===== config.mk =====
export PLATFORM = ihp-sg13g2
export DESIGN_NAME = ex_operand_stage
export DESIGN_NICKNAME = d
export VERILOG_FILES = /design/src/rtl/ex_operand_stage_pkg.sv /design/src/rtl/ex_operand_stage_fwd_mux.sv /design/src/rtl/ex_operand_stage.sv
export SDC_FILE = /design/constraint.sdc
export NUM_CORES = 1
export LEC_CHECK = 0
export BUFFER_PORTS_ARGS = -buffer_cell sg13g2_buf_4
export CAP_MARGIN = 15
export CORE_MARGIN = 22
export CORE_UTILIZATION = 53
export DETAILED_ROUTE_END_ITERATION = 6
export GPL_ROUTABILITY_DRIVEN = 0
export PLACE_DENSITY_LB_ADDON = 0.25
export RECOVER_POWER = 100
export SYNTH_ARGS = -nofsm -noshare
export SYNTH_HDL_FRONTEND = slang
export SYNTH_SLANG_ARGS = --single-unit

===== constraint.sdc =====
create_clock -name clk -period 1.8 [get_ports clk]
set_input_delay 0.45 -clock clk [delete_from_list [all_inputs] [get_ports clk]]
set_output_delay 0.45 -clock clk [all_outputs]
set_load 0.01 [all_outputs]

===== src/rtl/ex_operand_stage_pkg.sv =====
// Shared definitions for the execute-stage operand front end.
//   - ALU control group encodings (upper two bits of the 4-bit ALU control)
//   - Bit positions of the {z,v,n} flag-update mask
//   - Register-zero address (R0 always reads as zero)
package ex_operand_stage_pkg;

  typedef enum logic [1:0] {
    ALU_GRP_ADDSUB = 2'b00,  // add / sub / paddsb
    ALU_GRP_NAND   = 2'b01,
    ALU_GRP_XOR    = 2'b10,
    ALU_GRP_SHIFT  = 2'b11
  } alu_grp_e;

  localparam int FLAG_Z_BIT = 2;
  localparam int FLAG_V_BIT = 1;
  localparam int FLAG_N_BIT = 0;

  localparam int REG_ZERO = 0;

  function automatic alu_grp_e alu_grp(input logic [3:0] ctrl);
    return alu_grp_e'(ctrl[3:2]);
  endfunction

endpackage


===== src/rtl/ex_operand_stage_fwd_mux.sv =====
// Forwarding priority select for one ALU source operand.
// Ports:
//   addr          latched source register address
//   data          latched register-file read data
//   exmem_*       MEM-stage producer (highest priority)
//   memwb_*       WB-stage producer
//   data_out      forwarded operand value
module ex_operand_stage_fwd_mux
  import ex_operand_stage_pkg::*;
#(
  parameter int DW = 16,
  parameter int RW = 4
) (
  input  logic [RW-1:0] addr,
  input  logic [DW-1:0] data,
  input  logic          exmem_we,
  input  logic [RW-1:0] exmem_rd,
  input  logic [DW-1:0] exmem_result,
  input  logic          memwb_we,
  input  logic [RW-1:0] memwb_rd,
  input  logic [DW-1:0] memwb_data,
  output logic [DW-1:0] data_out
);

  always_comb begin
    data_out = data;
    // R0 is hardwired zero even if a producer claims to write it.
    if (addr == RW'(REG_ZERO)) begin
      data_out = '0;
    end else if (exmem_we && (exmem_rd == addr)) begin
      data_out = exmem_result;
    end else if (memwb_we && (memwb_rd == addr)) begin
      data_out = memwb_data;
    end
  end

endmodule


===== src/rtl/ex_operand_stage.sv =====
// ID/EX pipeline register and ALU operand select with forwarding, plus the
// architectural V/N/Z flag register.
// Ports:
//   clk, rst            clock, synchronous active-high reset
//   stall, flush        hold stage / insert bubble (flush wins)
//   id_*                decoded instruction fields from ID
//   exmem_*, memwb_*    downstream producers used for forwarding
//   alu_v/n/z           ALU flag outputs for the current EX operands
//   alu_a, alu_b        forwarded ALU operands (alu_b may be the immediate)
//   alu_ctrl            registered ALU control
//   ex_valid, ex_rd_addr, ex_reg_we   EX slot status and destination
//   flag_v/n/z          architectural flags
module ex_operand_stage
  import ex_operand_stage_pkg::*;
#(
  parameter int DW = 16,
  parameter int RW = 4
) (
  input  logic          clk,
  input  logic          rst,
  input  logic          stall,
  input  logic          flush,
  input  logic          id_valid,
  input  logic [RW-1:0] id_rs_addr,
  input  logic [RW-1:0] id_rt_addr,
  input  logic [DW-1:0] id_rs_data,
  input  logic [DW-1:0] id_rt_data,
  input  logic [DW-1:0] id_imm,
  input  logic          id_use_imm,
  input  logic [3:0]    id_alu_ctrl,
  input  logic [RW-1:0] id_rd_addr,
  input  logic          id_reg_we,
  input  logic [2:0]    id_flag_mask,
  input  logic          exmem_we,
  input  logic [RW-1:0] exmem_rd,
  input  logic [DW-1:0] exmem_result,
  input  logic          memwb_we,
  input  logic [RW-1:0] memwb_rd,
  input  logic [DW-1:0] memwb_data,
  input  logic          alu_v,
  input  logic          alu_n,
  input  logic          alu_z,
  output logic [DW-1:0] alu_a,
  output logic [DW-1:0] alu_b,
  output logic [3:0]    alu_ctrl,
  output logic          ex_valid,
  output logic [RW-1:0] ex_rd_addr,
  output logic          ex_reg_we,
  output logic          flag_v,
  output logic          flag_n,
  output logic          flag_z
);

  logic          valid_q;
  logic [RW-1:0] rs_addr_q;
  logic [RW-1:0] rt_addr_q;
  logic [DW-1:0] rs_data_q;
  logic [DW-1:0] rt_data_q;
  logic [DW-1:0] imm_q;
  logic          use_imm_q;
  logic [3:0]    alu_ctrl_q;
  logic [RW-1:0] rd_addr_q;
  logic          reg_we_q;
  logic [2:0]    flag_mask_q;
  logic          flag_v_q;
  logic          flag_n_q;
  logic          flag_z_q;

  logic          wb_hit_rs;
  logic          wb_hit_rt;
  logic [DW-1:0] fwd_rs;
  logic [DW-1:0] fwd_rt;

  // A producer that retires while we are stalled would vanish from the
  // forwarding window, so its value is folded into the latched operand.
  assign wb_hit_rs = memwb_we && (memwb_rd == rs_addr_q) && (rs_addr_q != RW'(REG_ZERO));
  assign wb_hit_rt = memwb_we && (memwb_rd == rt_addr_q) && (rt_addr_q != RW'(REG_ZERO));

  always_ff @(posedge clk) begin
    if (rst) begin
      valid_q     <= 1'b0;
      rs_addr_q   <= '0;
      rt_addr_q   <= '0;
      rs_data_q   <= '0;
      rt_data_q   <= '0;
      imm_q       <= '0;
      use_imm_q   <= 1'b0;
      alu_ctrl_q  <= '0;
      rd_addr_q   <= '0;
      reg_we_q    <= 1'b0;
      flag_mask_q <= '0;
    end else if (flush) begin
      valid_q     <= 1'b0;
      reg_we_q    <= 1'b0;
      flag_mask_q <= '0;
    end else if (stall) begin
      if (wb_hit_rs) rs_data_q <= memwb_data;
      if (wb_hit_rt) rt_data_q <= memwb_data;
    end else begin
      valid_q     <= id_valid;
      rs_addr_q   <= id_rs_addr;
      rt_addr_q   <= id_rt_addr;
      rs_data_q   <= id_rs_data;
      rt_data_q   <= id_rt_data;
      imm_q       <= id_imm;
      use_imm_q   <= id_use_imm;
      alu_ctrl_q  <= id_alu_ctrl;
      rd_addr_q   <= id_rd_addr;
      reg_we_q    <= id_reg_we;
      flag_mask_q <= id_flag_mask;
    end
  end

  // Flags follow the instruction currently in EX, independent of what is
  // being flushed in behind it.
  always_ff @(posedge clk) begin
    if (rst) begin
      flag_v_q <= 1'b0;
      flag_n_q <= 1'b0;
      flag_z_q <= 1'b0;
    end else if (valid_q && !stall) begin
      if (flag_mask_q[FLAG_Z_BIT]) flag_z_q <= alu_z;
      if (flag_mask_q[FLAG_V_BIT]) flag_v_q <= alu_v;
      if (flag_mask_q[FLAG_N_BIT]) flag_n_q <= alu_n;
    end
  end

  ex_operand_stage_fwd_mux #(.DW(DW), .RW(RW)) u_fwd_rs (
    .addr         (rs_addr_q),
    .data         (rs_data_q),
    .exmem_we     (exmem_we),
    .exmem_rd     (exmem_rd),
    .exmem_result (exmem_result),
    .memwb_we     (memwb_we),
    .memwb_rd     (memwb_rd),
    .memwb_data   (memwb_data),
    .data_out     (fwd_rs)
  );

  ex_operand_stage_fwd_mux #(.DW(DW), .RW(RW)) u_fwd_rt (
    .addr         (rt_addr_q),
    .data         (rt_data_q),
    .exmem_we     (exmem_we),
    .exmem_rd     (exmem_rd),
    .exmem_result (exmem_result),
    .memwb_we     (memwb_we),
    .memwb_rd     (memwb_rd),
    .memwb_data   (memwb_data),
    .data_out     (fwd_rt)
  );

  assign alu_a      = fwd_rs;
  assign alu_b      = use_imm_q ? imm_q : fwd_rt;
  assign alu_ctrl   = alu_ctrl_q;
  assign ex_valid   = valid_q;
  assign ex_rd_addr = rd_addr_q;
  assign ex_reg_we  = valid_q & reg_we_q;
  assign flag_v     = flag_v_q;
  assign flag_n     = flag_n_q;
  assign flag_z     = flag_z_q;

endmodule


# Yosys cells after proc, flatten, opt, wreduce, memory -nomap -nowiden

Cells that the tools add are included.

Equality and inequality tests: 6
Multiplexer cells: 11
Bitwise operators: 3
Reductions and logical operators: 19

Operators by type and width:

| kind                 | number |
|---|---|
| $mux W16             | 11 |
| $eq A4 B4 Y1         | 4 |
| $reduce_and A2 Y1    | 6 |
| $logic_not A4 Y1     | 2 |
| $reduce_bool A4 Y1   | 2 |
| $logic_and A1 B1 Y1  | 7 |
| $ne A2 B1 Y1 const B | 2 |
| $not A1 Y1           | 2 |
| $reduce_or A2 Y1     | 1 |
| $and A1 B1 Y1        | 1 |
| $logic_not A1 Y1     | 1 |

Register bits after elaboration: 73
Input bits: 119
Output and inout port bits: 45
Word-level logic and storage cells: 53

# Logic depth before layout (Yosys ltp)

Gate-level depths: netlist (run 1).

Word-level depth: 6
Mapped depth: 8
Mapped depth without buffers: 5

# Modules after synthesis

From an unflattened synthesis (run 1), not the netlist that was laid out.

Cell total of the unflattened synthesis: 589
Area, all modules: 8,701.9 um^2

By module, submodules not included:

| module                   | instances | cells an instance | area an instance (um^2) | seq. area each (um^2) |
|---|---|---|---|---|
| ex_operand_stage         | 1         | 403               | 6,789.5                 | 3,576.2 |
| ex_operand_stage_fwd_mux | 2         | 93                | 956.2                   | 0.0 |

# Least setup slack after synthesis (run 1)

OpenSTA, ideal clock, no wires.

Path type: input -> output
Start point: input port memwb_rd[1]
End point: output port alu_b[10]
Data arrival time: 1,243 ps
Slack: 107 ps
Stages: 7
Buffers on the path: 2
Cell sequence: xnor2_1 nand4_1 nor2_1 buf_2 buf_8 mux2_1 o21ai_1

Word-level cells in the longest chain between the ends: 6

RTL lines:

| item                | RTL line                       | RTL |
|---|---|---|
| from (decl)         | ex_operand_stage.sv:38         | `input logic [RW-1:0] memwb_rd,` |
| $eq A4 B4 Y1        | ex_operand_stage_fwd_mux.sv:32 | `end else if (memwb_we && (memwb_rd == addr)) begin` |
| $logic_and A1 B1 Y1 | ex_operand_stage_fwd_mux.sv:32 |  |
| $mux W16            | ex_operand_stage_fwd_mux.sv:32 |  |
| $mux W16            | ex_operand_stage_fwd_mux.sv:30 | `end else if (exmem_we && (exmem_rd == addr)) begin` |
| $mux W16            | ex_operand_stage_fwd_mux.sv:28 | `if (addr == RW'(REG_ZERO)) begin` |
| $mux W16            | ex_operand_stage.sv:153        | `assign alu_b = use_imm_q ? imm_q : fwd_rt;` |
| to (decl)           | ex_operand_stage.sv:44         | `output logic [DW-1:0] alu_b,` |

No other way between the ends.

# Worst setup path after layout (run 1)

Start point: register rt_addr_q[3]
End point: output port alu_b[15]

Word-level cells in the longest chain between the ends: 6
Elaborated cells between the ends (all ways): 9
Those cells by class: eq/ne: 2; mux: 4; reduce/logical: 3

RTL lines:

| item                   | RTL line                       | RTL |
|---|---|---|
| from (decl)            | ex_operand_stage.sv:56         | `logic [RW-1:0] rt_addr_q;` |
| from (signal assigned) | ex_operand_stage.sv:102        | `rt_addr_q <= id_rt_addr;` |
| $eq A4 B4 Y1           | ex_operand_stage_fwd_mux.sv:32 |  |
| $logic_and A1 B1 Y1    | ex_operand_stage_fwd_mux.sv:32 |  |
| $mux W16               | ex_operand_stage_fwd_mux.sv:32 |  |
| $mux W16               | ex_operand_stage_fwd_mux.sv:30 |  |
| $mux W16 *             | ex_operand_stage_fwd_mux.sv:28 |  |
| $mux W16 *             | ex_operand_stage.sv:153        |  |

Mark *: on every way between the ends. The rest lies on a longest branch, timed or not.

==> results of run 1 <==
layout make-up:
cell class	instances	area share, %
Multi-Input combinational cell	391	32.8
Timing Repair Buffer	263	28.9
Sequential cell	73	28.6
Tie cell	73	4.22
Clock buffer	17	3.12
Inverter	49	2.12
Clock inverter	7	0.304
placed cells by master, fill, tap and decap left out, types with 5 or more instances in the layout:
cell type	n
nor2_1	34
dfrbpq_2	6
o21ai_1	34
mux2_1	48
a22oi_1	16
xnor2_1	10
nor3_1	5
dfrbpq_1	67
nand2b_1	6
a221oi_1	16
buf_8	50
buf_4	136
buf_2	6
tiehi	73
nand2_1	73
nand3_1	6
dlygate4sd2_1	8
nor2b_1	38
a21oi_2	15
inv_1	56
a21oi_1	74
buf_1	77
per-layer routing:
metal	track usage (%)	wire length [µm]	share of wire, %
Metal2	29.2	12900	55
Metal3	15.8	9630	41
Metal4	0.712	1100	4.6
Metal5	0	35	0.15
timing repair:
item	CTS	global route
resized for setup	54	9
pin swaps	25	12
endpoints found under the setup margin	32	32
setup buffers	10	9
power breakdown:
group | switching, W | internal [W]
logic | 0.000305 | 0.000359
registers | 0.0000295 | 0.00229
clock network | 0.000465 | 0.000681
state kept, by name, indices dropped and copies added, names as in the netlist, 3 cells and up:
name / flops
alu_ctrl: 4
rt_addr_q: 4
flag_mask_q: 3
imm_q: 16
rt_data_q: 16
rs_addr_q: 4
rs_data_q: 16
ex_rd_addr: 4
cells in the mapped netlist:
cell type	number	area [µm²]
buf_1	29	210
buf_8	7	165
o21ai_1	34	308
xnor2_1	10	145
nand2_2	1	10.9
nor2_1	35	254
nand3_1	6	54.4
nand2_1	73	530
nor4_2	2	43.5
nand4_1	3	32.7
or4_1	2	29.0
a21oi_1	89	807
tiehi	1	7.26
mux2_1	48	871
inv_1	49	267
buf_2	7	63.5
a221oi_1	16	232
dfrbpq_1	73	3580
nand2b_1	6	54.4
nor2b_1	38	345
buf_4	4	58.1
or2_1	1	9.07
nand3b_1	1	12.7
a22oi_1	16	174
and2_1	1	9.07
nor3_1	6	54.4
xor2_1	3	43.5
cells by family (layout without fill, tap and decap cells):
kind of cell,count (synthesis),after routing,synth area share [%]
compound gates,155,155,18.2
mux,48,48,10.4
flops,73,73,42.7
xor+xnor,13,13,2.26
buf+inv,96,336,9.13
simple gates,175,175,17.2
other cells,1,73,0.0867
worst register-to-register path, delay by kind of cell, from the launching register on:
kind	cells	stage delay (ns)
multiplexers	1	0.23
AO/OA/AOI/OAI	1	0.19
buffers and inverters	2	0.40
AND/OR/NAND/NOR	3	0.42
flip-flops	1	0.20
through the flow:
| stage | power (W) | TNS (ns) | instances | worst slack [ns] |
|---|---|---|---|---|
| finish | 0.00413 | -3.70 | 873 | -0.210 |
| global route | 0.00426 | -6.98 | 873 | -0.276 |
| CTS | 0.00413 | -3.99 | 864 | -0.168 |
| detailed placement | 0.00295 | -3.21 | 830 | -0.142 |
| global placement | 0.00293 | -1.96 | 830 | -0.104 |
| floorplan | 0.00263 | 0 | 633 | 0.107 |
how the worst max path moves through the flow:
stage	depth (start not counted)	slack (ns)	from	endpoint
2_1_floorplan	7	0.11	memwb_rd[1]	alu_b[10]
3_3_place_gp	9	-0.10	memwb_rd[1]	alu_b[11]
3_5_place_dp	9	-0.14	memwb_rd[2]	alu_a[3]
4_1_cts	8	-0.17	rt_addr_q[2]	alu_b[1]
5_1_grt	8	-0.28	rt_addr_q[1]	alu_b[15]
6_report	8	-0.21	rt_addr_q[3]	alu_b[15]
==> qor.csv, run 1 <==
metric;value;unit
multi-input logic area;0.00411;mm²
ant diodes;0;
Finished Core Util;80.3;%
largest net degree at the start of global routing;17;
# DRC;0;
# nets final;987;
status;complete, but fails checks;
CTS Buf Count;17;
area delta synth->final;50.0;%
CTS tree;done;
hold path depth;2;
cts hold-fix bufs;0;
cells after synthesis;561;
worst rel slew slack;88.4;%
CP top delay family;simple AND/OR/NAND/NOR gates;
Filler Cells Inserted;625;
hold wc startpoint;rst;
Distinct cells, synth;27;
max incr delay on CP;0.21;ns
Final Hold Viols;0;
Worst-Margin Slew;0.291;ns
CP cell instances;nand2b_1 > nand4_1 > nor2_2 > buf_8 > buf_1 > mux2_1 > o21ai_1 > buf_4;
Clock transition at path regs;0.03;ns
worst setup margin;-0.210;ns
Endpoint, Worst Hold;imm_q[14];
crit path capture type;output pin;
IO buf count;163;
first drt pass iteration count;4;
Power Density;329;mW/mm²
clock sinks;73;
Initial Utilization;53.5;%
Die Area;0.0288;mm²
Buf/Inv on CP;3;
max-fanout violation count;1;
grt total ovfl;0;
hold slack final;0.283;ns
Final ANT Viol Nets;0;
reg2reg setup slack;0.23;ns
Seq cells post-synth;73;
clk buf depth;2;
initial detailed-routing violation count;317;
reg2reg path depth;7;
post-detail-place hpwl;19.1;mm
Pleak;308;nW
Syn. warnings;1;
H-tree levels;4;
cell with the largest stage delay on the worst path;dfrbpq_2;
first-pass GRT wire length;35.5;mm
WP data required;1.35;ns
Worst Skew;0.00293;ns
Hold WC Path Type;primary input to register;
startpoint type of the worst setup path;register;
final setup fails;32;
final wirelength;23.6;mm
vias;4908;
layout cell share with drive strength beyond 1;25.3;%
worst skew pair latency;0.33;ns
register area;0.00359;mm²
post-synthesis cell area;0.00837;mm²
number of global-route vias before repair;4961;
CP arrival;1.56;ns
period utilization;112;%
Max Fanout on Critical Path;8;
Row Count;33;
Slew Viols, Final;0;
Design Area, Final;0.0126;mm²
failing checks;fanout limit, setup timing;
vias per cell;5.62;
RR Endpoint;rs_data_q[12];
max frequency;0.498;GHz
gr usage total;11.0;%
r2r startpoint;rs_addr_q[1];
RSZ-0062 raised after global routing;yes;
Seq/Total Area, Yosys;42.7;%
Core Box Area;0.0156;mm²
kind of critical path;register to output pin;
Ports;164;
Die X;170;µm
Die Y;170;µm
tap cells;0;
placed cell areas;0.0116;mm²
maximum VDD drop;7.17;mV
WL/cell;27.1;µm
syn_area_per_cell;14.9;µm²
max-cap viol count;0;
initial antenna violation count;0;
Root Buffer;buf_4;
min Tclk post-route;2.01;ns
No activity file was read; power rests on OpenSTA's default activity.
==> run 2, diff against run 1 <==
--- a/config.mk
+++ b/config.mk
@@ -5,14 +5,17 @@
 export SDC_FILE = /design/constraint.sdc
 export NUM_CORES = 1
 export LEC_CHECK = 0
+export ABC_AREA = 1
 export BUFFER_PORTS_ARGS = -buffer_cell sg13g2_buf_4
 export CAP_MARGIN = 15
 export CORE_MARGIN = 22
-export CORE_UTILIZATION = 53
+export CORE_UTILIZATION = 54
 export DETAILED_ROUTE_END_ITERATION = 6
 export GPL_ROUTABILITY_DRIVEN = 0
+export HOLD_SLACK_MARGIN = 0.06
 export PLACE_DENSITY_LB_ADDON = 0.25
 export RECOVER_POWER = 100
+export SKIP_CTS_REPAIR_TIMING = 1
 export SYNTH_ARGS = -nofsm -noshare
 export SYNTH_HDL_FRONTEND = slang
 export SYNTH_SLANG_ARGS = --single-unit
==> run 2 against run 1 <==
Effect of this change:
- the run still ends with fanout limit, setup timing unresolved
- synthesized cell count up 29%
- maximum frequency increased by 3.0%
- wire length rose by 7.1%
- worst hold slack worse by 0.0033 ns
- sequential power rose by 2%
- combinational power increased by 25%
- synthesized area increased by 5.7%
- clock skew rose by 0.0068 ns
- non-clock buffer count decreased by 5
- design area is 2.6% higher
- sequential share of layout area fell by 0.70 points
- die area up 2.7%
- critical endpoint is now alu_a[5]
- largest cell class unchanged
- largest power group unchanged
==> qor.csv, run 2 <==
metric;value;unit;change
status;complete, but fails checks;;
failing checks;fanout limit, setup timing;;
Metal2 Wirelength;13.6;mm;+5.8%
Row Count;33;;unchanged
ant diodes;0;;unchanged
Endpoint, Worst Hold;flag_z;;
period utilization;108;%;-3.2 points
initial detailed-routing violation count;387;;+22%
CTS tree;done;;
hold slack final;0.280;ns;-0.00325 ns
first-pass GRT wire length;36.7;mm;+3.4%
# DRC;0;;unchanged
Final ANT Viol Nets;0;;unchanged
Logic pwr share;19.1;%;+3.0 points
Clock Power Share;26.5;%;-1.3 points
worst rel slew slack;88.6;%;+0.22 points
RR Endpoint;rt_data_q[9];;
placed cell areas;0.0120;mm²;+3.4%
top cells by count, synth;nand2_1, inv_1, a21oi_1;;
post-synthesis cell area;0.00884;mm²;+5.7%
syn_area_per_cell;12.2;µm²;-18%
gr usage total;11.2;%;+0.24 points
Die Y;172;µm;+1.4%
largest net degree at the start of global routing;17;;unchanged
final wirelength;25.3;mm;+7.1%
crit path capture type;output pin;;
Seq/Total Area, Yosys;40.4;%;-2.3 points
Ports;164;;unchanged
worst setup margin;-0.151;ns;+0.0584 ns
Final Hold Viols;0;;unchanged
dominant synthesized flop cell;dfrbpq_1;;
CP arrival;1.50;ns;-0.06 ns
Synth area leader;dfrbpq_1;;
final setup fails;32;;unchanged
Syn. warnings;1;;unchanged
total power;0.00433;W;+4.9%
Buf/Inv on CP;6;;+3
Distinct cells, synth;25;;-7.4%
Metal3 Wirelength;10.3;mm;+7.3%
layout cell share with drive strength beyond 1;24.2;%;-1.2 points
Die Area;0.0296;mm²;+2.7%
Root Buffer;buf_4;;
post-detail-place hpwl;20.7;mm;+8.3%
Seq cells post-synth;73;;unchanged
setup_tns;-2.30;ns;+1.39 ns
Switch Pwr;0.000927;W;+16%
register area;0.00359;mm²;+0.10%
IO buf count;163;;unchanged
clock sinks;73;;unchanged
clk buf depth;2;;unchanged
area delta synth->final;45.7;%;
Hold WC Path Type;primary input to register;;
r2r startpoint;rt_addr_q[2];;
first drt pass iteration count;4;;unchanged
grt total ovfl;0;;unchanged
# nets final;1145;;+16%
initial antenna violation count;0;;unchanged
min Tclk post-route;1.95;ns;-0.0584 ns
Initial Utilization;55.5;%;+2.0 points
Filler Cells Inserted;658;;+5.3%
Synth area leaders;dfrbpq_1, nand2_1, a21oi_1;;
kind of critical path;primary input to output pin;;
CP cell instances;buf_4 > inv_2 > nand2_1 > nand3_1 > nor2_2 > nand2_2 > buf_8 > buf_1 > buf_1 > o21ai_1 > a21oi_2 > buf_4;;
hold wc startpoint;alu_z;;
commonest non-fill, non-tap cells in the layout;buf_4, nand2_1, inv_1, a21oi_1, o21ai_1;;
biggest regs;imm_q x16, rs_data_q x16, rt_data_q x16;;
post-synth top area share;40.4;%;-2.3 points
WL/cell;24.6;µm;-9.3%
Design Area, Final;0.0129;mm²;+2.6%
CP top delay family;buffers and inverters;;
cell with the largest stage delay on the worst path;buf_8;;
max-cap viol count;0;;unchanged
RSZ-0062 raised after global routing;yes;;
reg2reg setup slack;0.31;ns;+0.08 ns
Worst-Margin Slew;0.285;ns;-0.00550 ns
Core Box Area;0.0159;mm²;+1.9%
Place WS;-0.0376;ns;+0.104 ns
Worst Skew;0.00969;ns;+0.00676 ns
vias per cell;5.42;;-3.5%
WP data required;1.35;ns;about the same
number of global-route vias before repair;5428;;+9.4%
Metal4 wire len;1.36;mm;+24%
Pleak;303;nW;-1.4%
hold path depth;3;;+1
P_int;0.00341;W;+2.3%
maximum VDD drop;27.5;mV;+280%
multi-input logic area;0.00435;mm²;+5.6%
commonest non-fill, non-tap cell in the layout;buf_4;;
max frequency;0.512;GHz;+3.0%
Die X;172;µm;+1.4%
max-fanout violation count;1;;unchanged
reg2reg path depth;10;;+3
Power Density;336;mW/mm²;+2.2%
Max Fanout on Critical Path;7;;-1
CTS Buf Count;17;;unchanged
Slew Viols, Final;0;;unchanged
startpoint type of the worst setup path;primary input;;
vias;5593;;+14%
cells after synthesis;726;;+29%
worst skew pair latency;0.33;ns;about the same
H-tree levels;4;;unchanged
sw frac;21.4;%;+2.0 points
count leader, synth;nand2_1;;
Clock transition at path regs;0.03;ns;about the same
max incr delay on CP;0.12;ns;-0.09 ns
tap cells;0;;unchanged
sequential power share;54.4;%;-1.8 points
run 2: cell types whose count changed after synthesis, moves of 7 or more:
cell	change
a21oi_1	+18
a221oi_1	-16
a22oi_1	-15
buf_2	+7
inv_1	+59
mux2_1	-48
nand2_1	+99
nand3_1	+65
nor2_1	-26
o21ai_1	+42
xnor2_1	-7
run 2: metrics by stage:
| stage | utilization (%) | cells |
|---|---|---|
| finish | 80.9 | 1031 |
| global route | 80.9 | 1031 |
| CTS | 78.0 | 1016 |
| detailed placement | 75.3 | 992 |
| global placement | 75.3 | 992 |
| floorplan | - | 798 |
run 2: per-layer routing:
metal | vias to the layer above | part of all wire, % | track usage [%]
Metal5 | - | 0 | 0
Metal4 | 0 | 5.4 | 0.362
Metal3 | 213 | 41 | 16.2
Metal2 | 2481 | 54 | 30.1
Metal1 | 2899 | - | -
run 2: layout make-up:
type / count / share of cell area (%)
multi-input combinational: 492 / 33.7
sequential: 73 / 27.9
timing repair buffer: 258 / 26.1
inverter: 111 / 4.89
tie: 73 / 4.11
clock buffer: 17 / 3.04
clock inverter: 7 / 0.296
run 2: how the worst max path moves through the flow:
| stage | start | cells after the start | slack [ns] | end |
|---|---|---|---|---|
| floorplan | memwb_rd[2] | 11 | 0.20 | alu_b[10] |
| global placement | memwb_rd[2] | 12 | 0.02 | alu_a[0] |
| global route | rs_addr_q[2] | 11 | -0.24 | alu_a[5] |
| detailed placement | memwb_rd[2] | 12 | -0.04 | alu_a[8] |
| finish | memwb_rd[2] | 12 | -0.15 | alu_a[5] |
| CTS | rs_addr_q[2] | 11 | -0.17 | alu_a[8] |
run 2: logic make-up after synthesis:
family	count (synthesis)	share of synthesized area [%]
xor gates and xnor gates	7	1.15
and+or+nand+nor	300	27.2
DFF	73	40.4
buffers and inverters	160	12.0
AOI/OAI and AO/OA	185	19.0
other	1	0.0821
run 2: tightest hold or removal path, delay by kind of cell:
kind	cells	cell delay (ns)
AO/OA/AOI/OAI	1	0.05
buffers and inverters	2	0.09
run 2: power groups by stage:
stage	logic (W)	clock network (W)	registers, W
finish	0.000828	0.00115	0.00236
global route	0.000900	0.00123	0.00236
CTS	0.000763	0.00116	0.00235
detailed placement	0.000758	0	0.00237
global placement	0.000733	0	0.00237
floorplan	0.000379	0	0.00236
==> run 3, diff against run 2 <==
--- a/config.mk
+++ b/config.mk
@@ -6,7 +6,7 @@
 export NUM_CORES = 1
 export LEC_CHECK = 0
 export ABC_AREA = 1
-export BUFFER_PORTS_ARGS = -buffer_cell sg13g2_buf_4
+export BUFFER_PORTS_ARGS = -buffer_cell sg13g2_buf_2
 export CAP_MARGIN = 15
 export CORE_MARGIN = 22
 export CORE_UTILIZATION = 54
==> run 3 against run 2 <==
Effect of this change:
- the run still ends with fanout limit, setup timing unresolved
- wire length shrank 5.8%
- design area shrank 8.1%
- count of clock-buffer cells in the layout is the same
- non-clock buffer count grew 2
- register-to-register slack is essentially flat
- critical endpoint is now alu_b[10]
- highest routed layer unchanged
- die area is the same
- largest cell class unchanged
- worst setup slack gained 0.061 ns
- cell count grew 0.19%
- maximum frequency grew 3.2%
- core utilization shrank 6.6 points
- combinational power shrank 15%
==> qor.csv, run 3 (same netlist as run 2, synthesis figures left out) <==
metric;value;unit;change
grt total ovfl;0;;unchanged
Logic pwr share;16.7;%;-2.4 points
worst setup margin;-0.0905;ns;+0.0608 ns
Power Density;354;mW/mm²;+5.1%
failing checks;fanout limit, setup timing;;
Final Hold Viols;0;;unchanged
max-fanout violation count;1;;unchanged
final wirelength;23.9;mm;-5.8%
H-tree levels;4;;unchanged
period utilization;105;%;-3.4 points
min Tclk post-route;1.89;ns;-0.0608 ns
clock sinks;73;;unchanged
Die X;172;µm;unchanged
Die Area;0.0296;mm²;unchanged
crit path capture type;output pin;;
WL/cell;23.1;µm;-5.9%
sw frac;21.1;%;-0.26 points
RSZ-0062 raised after global routing;yes;;
vias per cell;5.33;;-1.7%
ant diodes;0;;unchanged
Hold WC Path Type;primary input to register;;
first drt pass iteration count;4;;unchanged
status;complete, but fails checks;;
clk buf depth;2;;unchanged
Clock Power Share;27.0;%;+0.5 points
maximum VDD drop;7.11;mV;-74%
final setup fails;32;;unchanged
Slew Viols, Final;0;;unchanged
Switch Pwr;0.000885;W;-4.6%
biggest regs;imm_q x16, rs_data_q x16, rt_data_q x16;;
post-detail-place hpwl;19.8;mm;-4.3%
layout cell share with drive strength beyond 1;21.8;%;-2.4 points
Root Buffer;buf_4;;
P_int;0.00330;W;-3.1%
Initial Utilization;55.5;%;unchanged
first-pass GRT wire length;35.5;mm;-3.4%
sequential power share;56.3;%;+1.9 points
Pleak;317;nW;+4.6%
# nets final;1147;;+0.17%
worst rel slew slack;89.5;%;+0.89 points
max frequency;0.529;GHz;+3.2%
commonest non-fill, non-tap cell in the layout;nand2_1;;
CP arrival;1.44;ns;-0.06 ns
vias;5506;;-1.6%
startpoint type of the worst setup path;register;;
Max Fanout on Critical Path;8;;+1
hold slack final;0.275;ns;-0.00491 ns
max-cap viol count;0;;unchanged
reg2reg setup slack;0.32;ns;about the same
Row Count;33;;unchanged
Clock transition at path regs;0.03;ns;about the same
CTS Buf Count;17;;unchanged
initial antenna violation count;0;;unchanged
Die Y;172;µm;unchanged
CTS tree;done;;
Core Box Area;0.0159;mm²;unchanged
worst skew pair latency;0.34;ns;about the same
number of global-route vias before repair;5339;;-1.6%
Worst Skew;0.00384;ns;-0.00585 ns
initial detailed-routing violation count;337;;-13%
Final ANT Viol Nets;0;;unchanged
Ports;164;;unchanged
Place WS;-0.0721;ns;-0.0345 ns
# DRC;0;;unchanged
area delta synth->final;33.9;%;
kind of critical path;register to output pin;;
WP data required;1.35;ns;about the same
largest net degree at the start of global routing;17;;unchanged
commonest non-fill, non-tap cells in the layout;nand2_1, buf_2, inv_1, a21oi_1, buf_1;;
tap cells;0;;unchanged
Worst-Margin Slew;0.263;ns;-0.0224 ns
gr usage total;10.7;%;-0.52 points
IO buf count;163;;unchanged
==> run 3: cell types whose count changed in the layout (fill, tap and decap cells not counted), moves of 8 or more <==
cell and change:
buf_1 +16, buf_2 +148, buf_4 -143, buf_8 -8, dlygate4sd2_1 -11, nand2_1 +12, nand2_2 -12
==> run 3: final timing paths <==
kind,start,to,cells past startpoint
worst max-delay path,rt_addr_q[2],alu_b[10],11
worst max register to register,rt_addr_q[2],rt_data_q[10],10
worst min-delay path,alu_z,flag_z,3
worst min register to register,flag_mask_q[2],flag_mask_q[2],2
==> run 3: critical path: stages (launching register included) <==
cell      delay [ns]
dfrbpq_2        0.22
inv_4           0.04
nand2_1         0.04
nand3_1         0.10
nor2b_2         0.13
nand2_2         0.13
buf_8           0.12
nand2_2         0.03
nand3_1         0.08
nand2_1         0.06
nand2_1         0.06
buf_2           0.09
==> run 3: power groups by stage <==
stage | combinational, W | clock [W] | sequential (W)
6_report | 0.000700 | 0.00113 | 0.00235
2_1_floorplan | 0.000379 | 0 | 0.00236
4_1_cts | 0.000664 | 0.00116 | 0.00235
3_5_place_dp | 0.000660 | 0 | 0.00237
3_3_place_gp | 0.000640 | 0 | 0.00237
5_1_grt | 0.000772 | 0.00122 | 0.00236
==> run 3: routing by layer <==
| layer | routed length [µm] | global-route usage (%) | vias up |
|---|---|---|---|
| Metal5 | 0 | 0 | - |
| Metal4 | 1240 | 0.173 | 0 |
| Metal3 | 9990 | 15.8 | 187 |
| Metal2 | 12600 | 28.5 | 2419 |
| Metal1 | - | - | 2900 |
==> run 3: metrics by stage <==
step / TNS (ns) / cell area, µm² / util, % / total power (W) / std cells
CTS: -3.41 / 11500 / 72.5 / 0.00417 / 1019
detailed placement: -0.274 / 11100 / 69.8 / 0.00303 / 995
global route: -5.66 / 11800 / 74.3 / 0.00435 / 1033
global placement: -0.00254 / 11100 / 69.8 / 0.00301 / 995
finish: -1.89 / 11800 / 74.3 / 0.00419 / 1033
floorplan: 0 / 9370 / - / 0.00274 / 798
==> run 3: area by class of cell <==
| type | count | area [µm²] |
|---|---|---|
| clock buffer | 17 | 392 |
| clock inverter | 7 | 38.1 |
| fill | 832 | 4090 |
| inverter | 111 | 628 |
| multi-input combinational | 492 | 4270 |
| sequential | 73 | 3590 |
| tie | 73 | 530 |
| timing repair buffer | 260 | 2390 |
